==> src/rtl/wb_regbank_slave.sv <==
// Wishbone classic slave fronting an N-register bank.
// Handles byte-lane writes, latency-delayed reads and error termination.
module wb_regbank_slave #(
    parameter int              AW      = 16,
    parameter int              DW      = 16,
    parameter int              N_REGS  = 4,
    parameter logic [AW-1:0]   BASE    = '0,
    parameter int              STRIDE  = 2,
    parameter int              RD_LAT  = 1,
    parameter logic [N_REGS-1:0] RO_MASK = '0,
    localparam int             IDXW    = (N_REGS > 1) ? $clog2(N_REGS) : 1,
    localparam int             SW      = DW / 8
) (
    input  logic            i_wb_clk,
    input  logic            i_wb_rst_n,
    input  logic            i_wb_cyc,
    input  logic            i_wb_stb,
    input  logic            i_wb_we,
    input  logic [AW-1:0]   i_wb_adr,
    input  logic [DW-1:0]   i_wb_data,
    input  logic [SW-1:0]   i_wb_sel,
    output logic            o_wb_ack,
    output logic            o_wb_err,
    output logic [DW-1:0]   o_wb_data,
    output logic [IDXW-1:0] o_reg_idx,
    output logic [DW-1:0]   o_reg_wdata,
    output logic [SW-1:0]   o_reg_be,
    output logic            o_reg_we,
    output logic            o_reg_re,
    input  logic [DW-1:0]   i_reg_rdata
);

    localparam int           SH    = $clog2(STRIDE);
    localparam int           NEXT  = 2 ** IDXW;
    localparam logic [AW:0]  SPAN  = (AW + 1)'(N_REGS * STRIDE);
    localparam logic [AW:0]  AMASK = (AW + 1)'(STRIDE - 1);
    localparam logic [NEXT-1:0] RO_EXT = NEXT'(RO_MASK);

    typedef enum logic [1:0] {IDLE, RD_WAIT, RESP} state_t;

    state_t          state_q, state_d;
    logic [3:0]      cnt_q, cnt_d;
    logic            ack_d, err_d, we_d, re_d;
    logic [DW-1:0]   data_d, wdata_d;
    logic [IDXW-1:0] idx_d;
    logic [SW-1:0]   be_d;

    // One extra bit keeps the subtraction and range compare from wrapping
    logic [AW:0]     off;
    logic            valid;
    logic [IDXW-1:0] idx;
    logic            ro;

    assign off   = {1'b0, i_wb_adr} - {1'b0, BASE};
    assign valid = (i_wb_adr >= BASE) && (off < SPAN) && ((off & AMASK) == '0);
    assign idx   = IDXW'(off >> SH);
    assign ro    = RO_EXT[idx];

    always_comb begin
        state_d = state_q;
        cnt_d   = cnt_q;
        ack_d   = 1'b0;
        err_d   = 1'b0;
        we_d    = 1'b0;
        re_d    = 1'b0;
        data_d  = o_wb_data;
        idx_d   = o_reg_idx;
        wdata_d = o_reg_wdata;
        be_d    = o_reg_be;
        unique case (state_q)
            IDLE: begin
                if (i_wb_cyc && i_wb_stb) begin
                    if (!valid || (i_wb_we && ro)) begin
                        err_d   = 1'b1;
                        state_d = RESP;
                    end else if (i_wb_we) begin
                        idx_d   = idx;
                        wdata_d = i_wb_data;
                        be_d    = i_wb_sel;
                        we_d    = |i_wb_sel;
                        ack_d   = 1'b1;
                        state_d = RESP;
                    end else begin
                        idx_d   = idx;
                        re_d    = 1'b1;
                        cnt_d   = 4'(RD_LAT - 1);
                        state_d = RD_WAIT;
                    end
                end
            end
            RD_WAIT: begin
                // Master gave up the cycle: drop the read silently
                if (!i_wb_cyc) begin
                    state_d = IDLE;
                end else if (cnt_q != 4'd0) begin
                    cnt_d = cnt_q - 4'd1;
                end else begin
                    data_d  = i_reg_rdata;
                    ack_d   = 1'b1;
                    state_d = RESP;
                end
            end
            RESP:    state_d = IDLE;
            default: state_d = IDLE;
        endcase
    end

    always_ff @(posedge i_wb_clk or negedge i_wb_rst_n) begin
        if (!i_wb_rst_n) begin
            state_q     <= IDLE;
            cnt_q       <= '0;
            o_wb_ack    <= 1'b0;
            o_wb_err    <= 1'b0;
            o_wb_data   <= '0;
            o_reg_idx   <= '0;
            o_reg_wdata <= '0;
            o_reg_be    <= '0;
            o_reg_we    <= 1'b0;
            o_reg_re    <= 1'b0;
        end else begin
            state_q     <= state_d;
            cnt_q       <= cnt_d;
            o_wb_ack    <= ack_d;
            o_wb_err    <= err_d;
            o_wb_data   <= data_d;
            o_reg_idx   <= idx_d;
            o_reg_wdata <= wdata_d;
            o_reg_be    <= be_d;
            o_reg_we    <= we_d;
            o_reg_re    <= re_d;
        end
    end

endmodule
==> config.mk <==
export PLATFORM = ihp-sg13g2
export DESIGN_NAME = wb_regbank_slave
export DESIGN_NICKNAME = d
export VERILOG_FILES = /design/src/rtl/wb_regbank_slave.sv
export SDC_FILE = /design/constraint.sdc
export NUM_CORES = 1
export LEC_CHECK = 0
export BUFFER_PORTS_ARGS = -buffer_cell sg13g2_buf_2
export CORE_UTILIZATION = 52
export CTS_BUF_LIST = sg13g2_buf_2 sg13g2_buf_4 sg13g2_buf_8
export DETAILED_ROUTE_END_ITERATION = 8
export PLACE_DENSITY = 0.88
export SLEW_MARGIN = 20
export SYNTH_ARGS = -nofsm -noshare
export SYNTH_HDL_FRONTEND = slang
export SYNTH_SLANG_ARGS = --single-unit
==> constraint.sdc <==
create_clock -name i_wb_clk -period 2.74 [get_ports i_wb_clk]
set_clock_uncertainty 0.05 [all_clocks]
set_input_delay 0.548 -clock i_wb_clk [delete_from_list [all_inputs] [get_ports i_wb_clk]]
set_output_delay 0.548 -clock i_wb_clk [all_outputs]
set_load 0.005 [all_outputs]
==> ihp-sg13g2_excerpts/config.mk <==
# Excerpt of ihp-sg13g2/config.mk
# The design's config.mk overrides what is set with ?=.
export DONT_USE_CELLS += \
sg13g2_lgcp_1 \
sg13g2_sighold \
sg13g2_slgcp_1 \
sg13g2_dfrbp_2
export CORE_MARGIN ?= 17.5
export PLACE_DENSITY ?= 0.65
export MIN_ROUTING_LAYER    ?= Metal2
export MAX_ROUTING_LAYER    ?= Metal5
==> ihp-sg13g2_excerpts/tech.lef <==
# Excerpt of ihp-sg13g2/lef/sg13g2_tech.lef
LAYER Metal1
  TYPE ROUTING ;
  DIRECTION HORIZONTAL ;
  PITCH 0.42 ;
  WIDTH 0.16 ;
END Metal1
LAYER Metal2
  TYPE ROUTING ;
  DIRECTION VERTICAL ;
  PITCH 0.48 ;
  WIDTH 0.20 ;
END Metal2
LAYER Metal3
  TYPE ROUTING ;
  DIRECTION HORIZONTAL ;
  PITCH 0.42 ;
  WIDTH 0.20 ;
END Metal3
LAYER Metal4
  TYPE ROUTING ;
  DIRECTION VERTICAL ;
  PITCH 0.48 ;
  WIDTH 0.20 ;
END Metal4
LAYER Metal5
  TYPE ROUTING ;
  DIRECTION HORIZONTAL ;
  PITCH 0.42 ;
  WIDTH 0.20 ;
END Metal5
# Excerpt of ihp-sg13g2/lef/sg13g2_stdcell.lef
SITE CoreSite
  CLASS CORE ;
  SIZE 0.48 BY 3.78 ;
END CoreSite
==> ihp-sg13g2_excerpts/setRC.tcl <==
# Excerpt of ihp-sg13g2/setRC.tcl
# kohm/um and pF/um, for estimates until the routed wires are extracted.
set_layer_rc -layer Metal2 -resistance 2.53519E-03 -capacitance 1.69121E-04
set_layer_rc -layer Metal3 -resistance 1.54329E-03 -capacitance 1.82832E-04
set_layer_rc -layer Metal4 -resistance 6.31424E-04 -capacitance 1.66454E-04
set_layer_rc -layer Metal5 -resistance 6.84051E-04 -capacitance 8.57431E-05
set_wire_rc -signal -resistance 2.07259E-03 -capacitance 1.73072E-04
set_wire_rc -clock -resistance 2.48603E-03 -capacitance 1.44812E-04
==> ihp-sg13g2_excerpts/cells.lib <==
/* Excerpt of the cell library that the flow read, with its values unchanged. It holds, for a
   selection of cell families, the type with the most total area after synthesis. Some cells of the
   worst setup path after synthesis are included. Delay tables are given for some arcs of that path,
   cut to the rows and columns near its slews and loads. Where several tables fit an arc's edges,
   the slowest sets its delay; tables that set no delay on this path are left out. Everything else
   is left out. */
/* ihp-sg13g2/lib/sg13g2_stdcell_typ_1p20V_25C.lib */
library (sg13g2_stdcell_typ_1p20V_25C) {
  delay_model : table_lookup;
  capacitive_load_unit (1,pf);
  leakage_power_unit : "1pW";
  time_unit : "1ns";
  voltage_unit : "1V";
  nom_temperature : 25;
  nom_voltage : 1.2;
  operating_conditions (sg13g2_stdcell_typ_1p20V_25C) {
    process : 1;
    temperature : 25;
    voltage : 1.2;
  }
  lu_table_template (TIMING_DELAY_7x7ds1) {
    variable_1 : input_net_transition;
    variable_2 : total_output_net_capacitance;
  }
  cell (sg13g2_buf_8) {
    area : 23.5872;
    cell_leakage_power : 692.69;
    pin (X) {
      direction : "output";
      function : "A";
      max_capacitance : 2.4;
      timing () {
        related_pin : "A";
        timing_sense : positive_unate;
        timing_type : combinational;
        cell_rise (TIMING_DELAY_7x7ds1) {
          index_1 ("0.0186, 0.0966, 0.174");
          index_2 ("0.001, 0.1872");
          values ( \
            "0.0558704, 0.128711", \
            "0.0936785, 0.167695", \
            "0.118276, 0.194256" \
          );
        }
      }
    }
    pin (A) {
      direction : "input";
      capacitance : 0.00856578;
    }
  }
  cell (sg13g2_dfrbpq_1) {
    area : 48.9888;
    cell_leakage_power : 510.516;
    pin (Q) {
      direction : "output";
      function : "IQ";
      max_capacitance : 0.3;
    }
    pin (CLK) {
      direction : "input";
      capacitance : 0.00276968;
    }
    pin (D) {
      direction : "input";
      capacitance : 0.00141962;
    }
    pin (RESET_B) {
      direction : "input";
      capacitance : 0.00508666;
    }
    ff (IQ,IQN) {
      clear : "RESET_B'";
      clocked_on : "CLK";
      next_state : "D";
    }
  }
  cell (sg13g2_mux2_1) {
    area : 18.144;
    cell_leakage_power : 246.339;
    pin (X) {
      direction : "output";
      function : "(!S*A0)+(S*A1)";
      max_capacitance : 0.3;
      timing () {
        related_pin : "S";
        timing_sense : negative_unate;
        timing_type : combinational;
        when : "(A0 * !A1)";
        cell_fall (TIMING_DELAY_7x7ds1) {
          index_1 ("0.0186, 0.0966, 0.174");
          index_2 ("0.001, 0.0234");
          values ( \
            "0.138607, 0.204684", \
            "0.171992, 0.237997", \
            "0.193266, 0.259153" \
          );
        }
      }
    }
    pin (A0) {
      direction : "input";
      capacitance : 0.00278055;
    }
    pin (A1) {
      direction : "input";
      capacitance : 0.00288461;
    }
    pin (S) {
      direction : "input";
      capacitance : 0.00505031;
    }
  }
  cell (sg13g2_nand4_1) {
    area : 10.8864;
    pin (Y) {
      direction : "output";
      function : "!(A*B*C*D)";
      max_capacitance : 0.3;
      timing () {
        related_pin : "D";
        timing_sense : negative_unate;
        timing_type : combinational;
        cell_fall (TIMING_DELAY_7x7ds1) {
          index_1 ("0.0186, 0.0966");
          index_2 ("0.001, 0.0234");
          values ( \
            "0.0829563, 0.26089", \
            "0.108794, 0.289985" \
          );
        }
      }
    }
    pin (A) {
      direction : "input";
      capacitance : 0.00287103;
    }
    pin (B) {
      direction : "input";
      capacitance : 0.00301034;
    }
    pin (C) {
      direction : "input";
      capacitance : 0.00302907;
    }
    pin (D) {
      direction : "input";
      capacitance : 0.00299934;
    }
  }
  cell (sg13g2_nor3_2) {
    area : 16.3296;
    pin (Y) {
      direction : "output";
      function : "!(A+B+C)";
      max_capacitance : 0.6;
      timing () {
        related_pin : "B";
        timing_sense : negative_unate;
        timing_type : combinational;
        cell_rise (TIMING_DELAY_7x7ds1) {
          index_1 ("0.0966, 0.174, 0.3294, 0.6408");
          index_2 ("0.001, 0.0468");
          values ( \
            "0.0892436, 0.298488", \
            "0.103805, 0.324675", \
            "0.121817, 0.374676", \
            "0.144463, 0.459076" \
          );
        }
      }
    }
    pin (A) {
      direction : "input";
      capacitance : 0.00575969;
    }
    pin (B) {
      direction : "input";
      capacitance : 0.0057518;
    }
    pin (C) {
      direction : "input";
      capacitance : 0.00557185;
    }
  }
  cell (sg13g2_nor4_2) {
    area : 21.7728;
    pin (Y) {
      direction : "output";
      function : "!(A+B+C+D)";
      max_capacitance : 0.6;
      timing () {
        related_pin : "A";
        timing_sense : negative_unate;
        timing_type : combinational;
        cell_rise (TIMING_DELAY_7x7ds1) {
          index_1 ("0.0186, 0.0966");
          index_2 ("0.001, 0.0468");
          values ( \
            "0.111204, 0.386114", \
            "0.13666, 0.41212" \
          );
        }
      }
    }
    pin (A) {
      direction : "input";
      capacitance : 0.00575888;
    }
    pin (B) {
      direction : "input";
      capacitance : 0.00571716;
    }
    pin (C) {
      direction : "input";
      capacitance : 0.00567206;
    }
    pin (D) {
      direction : "input";
      capacitance : 0.00553397;
    }
  }
}
After elaboration in Yosys (flattened, before gate mapping)
Index checks and enable logic that the tools add are counted.
{"block": "classes", "add_sub_neg": 1, "magnitude_cmp": 2, "eq_ne": 7, "muxes": 31, "n_bitwise": 2, "reduce_logical": 15}
{"operator": "two-way mux 4 bit", "count": 5}
{"operator": "logical NOT 17 bit", "count": 1}
{"operator": "two-way mux 1 bit", "count": 17}
{"operator": "< comparator 16 x 4 -> 1 bit (second input constant)", "count": 1}
{"operator": "two-way mux 2 bit", "count": 5}
{"operator": "inequality test 2 bit (second input constant)", "count": 5}
{"operator": "case mux 4 bit (2 select lines)", "count": 1}
{"operator": "AND reduction 3 bit", "count": 2}
{"operator": "AND reduction 6 bit", "count": 1}
{"operator": "case mux 2 bit (2 select lines)", "count": 1}
{"operator": "AND reduction 4 bit", "count": 1}
{"operator": "nonzero test 4 bit", "count": 1}
{"operator": "subtractor 4 x 1 -> 4 bit (second input constant)", "count": 1}
{"operator": "logical AND 1 bit", "count": 3}
{"operator": "< comparator 2 x 3 -> 1 bit (second input constant)", "count": 1}
{"operator": "inequality test 3 bit (second input constant)", "count": 1}
{"operator": "binary-select mux 1 bit (select 2 bit)", "count": 1}
{"operator": "== test 2 x 1 -> 1 bit (second input constant)", "count": 1}
{"operator": "logical NOT 2 bit", "count": 1}
{"operator": "inverter 1 bit", "count": 2}
{"operator": "case mux 1 bit (2 select lines)", "count": 1}
{"operator": "AND reduction 2 bit", "count": 1}
{"operator": "nonzero test 2 bit", "count": 1}
{"operator": "OR reduction 2 bit", "count": 1}
{"operator": "other kinds (2)", "count": 2}
{"block": "word_totals", "register_bits": 46, "out_inout_bits": 40, "wordCells": 68}

Logic depth before layout (Yosys ltp)
{"block": "depth", "ltp_word": 7, "mapped_depth": 6}

Least setup slack after synthesis
OpenSTA, ideal clock, no wires.
{"block": "synth_path", "path_kind": "input -> register", "start": "input i_wb_adr[11]", "end": "register o_reg_be[0]", "setup_ns": 0.122, "t_arrival_ns": 1.406, "setup_slack_ns": 1.162, "cell_stages": 5, "n_path_buf": 1, "path_cell_list": "nor4_2 nand4_1 nor3_2 buf_8 mux2_1"}
{"block": "synth_between", "elab_chain_len": 6}
{"element": "start: declaration", "line": "19", "source": "input logic [AW-1:0] i_wb_adr,"}
{"element": "< comparator 16 x 4 -> 1 bit", "line": "55", "source": "assign valid = (i_wb_adr >= BASE) && (off < SPAN) && ((off & AMASK) == '0);"}
{"element": "logical AND 1 bit", "line": "55"}
{"element": "logical NOT 1 bit", "line": "73", "source": "if (!valid || (i_wb_we && ro)) begin"}
{"element": "logical OR 1 bit", "line": "73"}
{"element": "inverter 1 bit (no source line)"}
{"element": "AND reduction 4 bit (no source line)"}
{"element": "end signal: assignment", "line": "117", "source": "o_reg_be <= '0;"}
{"element": "end signal: assignment", "line": "128", "source": "o_reg_be <= be_d;"}
{"element": "end: declaration", "line": "27", "source": "output logic [SW-1:0] o_reg_be,"}
Every way passes these cells.
A chain may end at the register's enable or synchronous reset.

Worst setup path after layout
{"block": "layout_path", "start": "input i_wb_adr[11]", "end": "register o_reg_wdata[6]"}
{"block": "layout_between", "elab_chain_len": 6}
{"element": "< comparator 16 x 4 -> 1 bit", "line": "55"}
{"element": "logical AND 1 bit", "line": "55"}
{"element": "logical NOT 1 bit", "line": "73"}
{"element": "logical OR 1 bit", "line": "73"}
{"element": "inverter 1 bit (no source line)"}
{"element": "AND reduction 4 bit (no source line)"}
{"element": "end signal: assignment", "line": "127", "source": "o_reg_wdata <= wdata_d;"}
{"element": "end: declaration", "line": "26", "source": "output logic [DW-1:0] o_reg_wdata,"}
Every way passes these cells.

The excerpt's cells in the synthesized netlist
{"cell_type": "dfrbpq_1", "count": 46, "area_um2": 2253.5}
{"cell_type": "mux2_1", "count": 36, "area_um2": 653.2}
{"cell_type": "buf_8", "count": 4, "area_um2": 94.3}
{"cell_type": "nor4_2", "count": 4, "area_um2": 87.1}
{"cell_type": "nor3_2", "count": 2, "area_um2": 32.7}
{"cell_type": "nand4_1", "count": 1, "area_um2": 10.9}
{"cell_type": "other types (13)", "count": 34, "area_um2": 297.5}
{"cell_type": "all cells", "count": 127, "area_um2": 3429.1}

Slew, load and delay along the worst setup path after synthesis
OpenSTA, ideal clock, no wires.
{"block": "synth_path_start", "path_kind": "input -> register", "port_arrival_ns": 0.5480}
{"cell_type": "nor4_2", "arc": "A -> Y", "edge_in_out": "fall -> rise", "input_transition_ns": 0.0000, "load_cap_pF": 0.0031, "arc_delay_ns": 0.1179, "t_out_ns": 0.6659}
{"cell_type": "nand4_1", "arc": "D -> Y", "edge_in_out": "rise -> fall", "input_transition_ns": 0.0886, "load_cap_pF": 0.0197, "arc_delay_ns": 0.2568, "t_out_ns": 0.9226}
{"cell_type": "nor3_2", "arc": "B -> Y", "edge_in_out": "fall -> rise", "input_transition_ns": 0.2465, "load_cap_pF": 0.0174, "arc_delay_ns": 0.1967, "t_out_ns": 1.1194}
{"cell_type": "buf_8", "arc": "A -> X", "edge_in_out": "rise -> rise", "input_transition_ns": 0.1653, "load_cap_pF": 0.0510, "arc_delay_ns": 0.1358, "t_out_ns": 1.2552}
{"cell_type": "mux2_1", "arc": "S -> X", "edge_in_out": "rise -> fall", "input_transition_ns": 0.0445, "load_cap_pF": 0.0014, "arc_delay_ns": 0.1510, "t_out_ns": 1.4062}
{"block": "synth_capture", "t_arrival_ns": 1.4062, "required_ns": 2.5683, "setup_slack_ns": 1.1621}

==> results.cfg <==
[synth]
synth_xor_area_share_pct = 0
synth_cells = 127
syn_nets = 182
yosysWarnings = 1
synth-simple-area-share_pct = 10.4
synth_mux_area_share_pct = 19.0
netlist_area_sq_mm = 0.00343
synth_comb_area_leader = multiplexers
ys_types = 19
syn_area_per_cell_sq_um = 27.0
synth-seq-area-share_pct = 65.7
ys_seq_elements = 46
synth_compound_area_share_pct = 1.96

[sta]
max_freq_mhz = 560
min_period_ns = 1.79
tightest_slew_ns = 0.288
rsz0062_at_grt = no
setup_violations = 0
tns_ns = 0
finalMaxSlewViolations = 0
drv_fanout = 0
hold_slack_ns = 0.269
hold_violations = 0
final.period_utilization_pct = 65.2
relSlewSlack_pct = 88.5

[detailed_routing]
viasPerCell = 5.34
via_count = 1270
drt_iter0_markers = 36
drc = 0
metal2_length_um = 3360
ant_nets = 0
routedWlPerCell_um = 27.5
drt-total-wl_um = 6550
metal3_length_um = 3180
metal4_length_um = 3
drt-pass1-iter-count = 4

[power_and_ir_drop]
powerDensity_mw_per_mm2 = 273
power.leakage_uw = 0.157
peakVddDrop_mv = 1.25

[cts]
path_clk_slew_ns = 0.04
numClockSinks = 46
clk_latency_ns = 0.22
htreeDepth = 3
numCtsBuffers = 9
root_buffer = buf_4
post_cts_resized = 0
cts_tree = done
cts_setup_buffers = 0
cts_buffer_depth = 2
hold_buffers = 0

[placed_design]
place_area_sq_mm = 0.00426
portBuffers = 94
dp.cells = 227
gp_congestion = 0.606
dpl.hpwl_um = 5400

[worst_hold_path]
holdCritPathClass = reg2reg

[finish]
seq_area_sq_mm = 0.00225
final_layout_size_suffix_gt1_share_pct = 46.2
final_cell_mix = buf_2, dfrbpq_1, mux2_1, buf_1, buf_4
multi_input_area_sq_mm = 0.00108
final_nets = 293
syn_to_final_growth_pct = 28.4
fin_cells = 238
final_area_sq_mm = 0.00440
antennaDiodeCount = 0
filler_cell_count = 276
final_common_cell = buf_2

[outcome]
outcome = finished clean

[die]
die_h_um = 116
fp-row-count = 21
initial_core_util_pct = 53.6
die_w_um = 116
boundaryPins = 95
coreArea_sq_mm = 0.00640
die-area_sq_mm = 0.0135
tap_cells = 0

[setup_path]
critPathLaunchType = primary input
required_ns = 2.80
critical_path_class = in2reg
cp_max_fo = 8
endpoint_kind = flip-flop
worstPathArrival_ns = 1.84

[global_route]
grt_max_degree = 9
grt_usage_pct = 6.83
antenna_found_initial = 0
grt_overflow = 0
grt_pass1_wl_um = 10000
grt_pass1_vias = 1438

[run]
drv_cap = 0
[path summary, 6_finish.rpt]
kind / startpoint / end / slack (ns) / cells after the start
setup / recovery: i_wb_adr[11] / o_reg_wdata[6] / 0.95 / 6
hold / removal: o_reg_wdata[2] / o_reg_wdata[2] / 0.27 / 1
setup reg to reg: state_q[1] / o_wb_data[10] / 1.29 / 5
hold reg to reg: o_reg_wdata[2] / o_reg_wdata[2] / 0.27 / 1
max in group asynchronous: i_wb_rst_n / o_wb_data[11] / 1.44 / 4
min in group asynchronous: i_wb_rst_n / cnt_q[2] / 0.48 / 1
[synth_stat cells (all sizes together)]
master  number  share of area, %
buf          4               2.8
nor3         2              0.95
nand2        4              0.85
or2          1              0.26
nand4        1              0.32
mux2        36                19
nand3b       1              0.37
and2         1              0.26
inv          1              0.16
dfrbpq      46                66
nand3        2              0.53
o21ai        5               1.3
a22oi        2              0.63
nand2b       4               1.1
nor2         7               1.5
nor4         5               2.9
nor2b        5               1.4
[report_power, final]
group          switching (uW)  total (uW)  internal, uW
clock network             135         258           123
registers               0.538         905           905
logic                    18.3        40.8          22.5
total                     154        1200          1050
[critical path, cell delays in order]
cell and delay, ns:
buf_2 0.06, nor4_2 0.15, nand4_1 0.30, nor3_2 0.29, buf_1 0.27, mux2_1 0.21
[registers in the layout (all words and copies together), names as in the netlist]
signal / count
cnt_q: 4
o_reg_we: 1
state_q: 2
o_wb_ack: 1
o_reg_idx: 2
o_reg_wdata: 16
o_wb_err: 1
o_wb_data: 16
o_reg_re: 1
o_reg_be: 2
[metal layers]
metal	track usage, %	vias up	share of wire, %
Metal1	-	711	-
Metal5	0	-	0
Metal2	16.5	555	51
Metal3	11.4	4	49
Metal4	0	0	0.046
[layout make-up]
class | count | area share, %
clock buffer | 9 | 2.97
multi-input combinational | 76 | 24.4
clock inverter | 2 | 0.247
timing repair buffer | 104 | 21.0
inverter | 1 | 0.124
sequential | 46 | 51.2
[through the flow]
stage               total power (uW)  worst slack [ns]  utilization [%]
floorplan                        920              1.16                -
global placement                 956             0.804             66.6
detailed placement               958             0.705             66.6
CTS                             1210             0.940             68.8
global route                    1240             0.847             68.8
finish                          1200             0.954             68.8
[logic make-up after synthesis]
group                  Yosys count
flip-flops                      46
multiplexers                    36
AND/OR/NAND/NOR                 33
AO/OA/AOI/OAI                    7
buffers and inverters            5
Note: power is estimated with default switching activity, not from simulation.
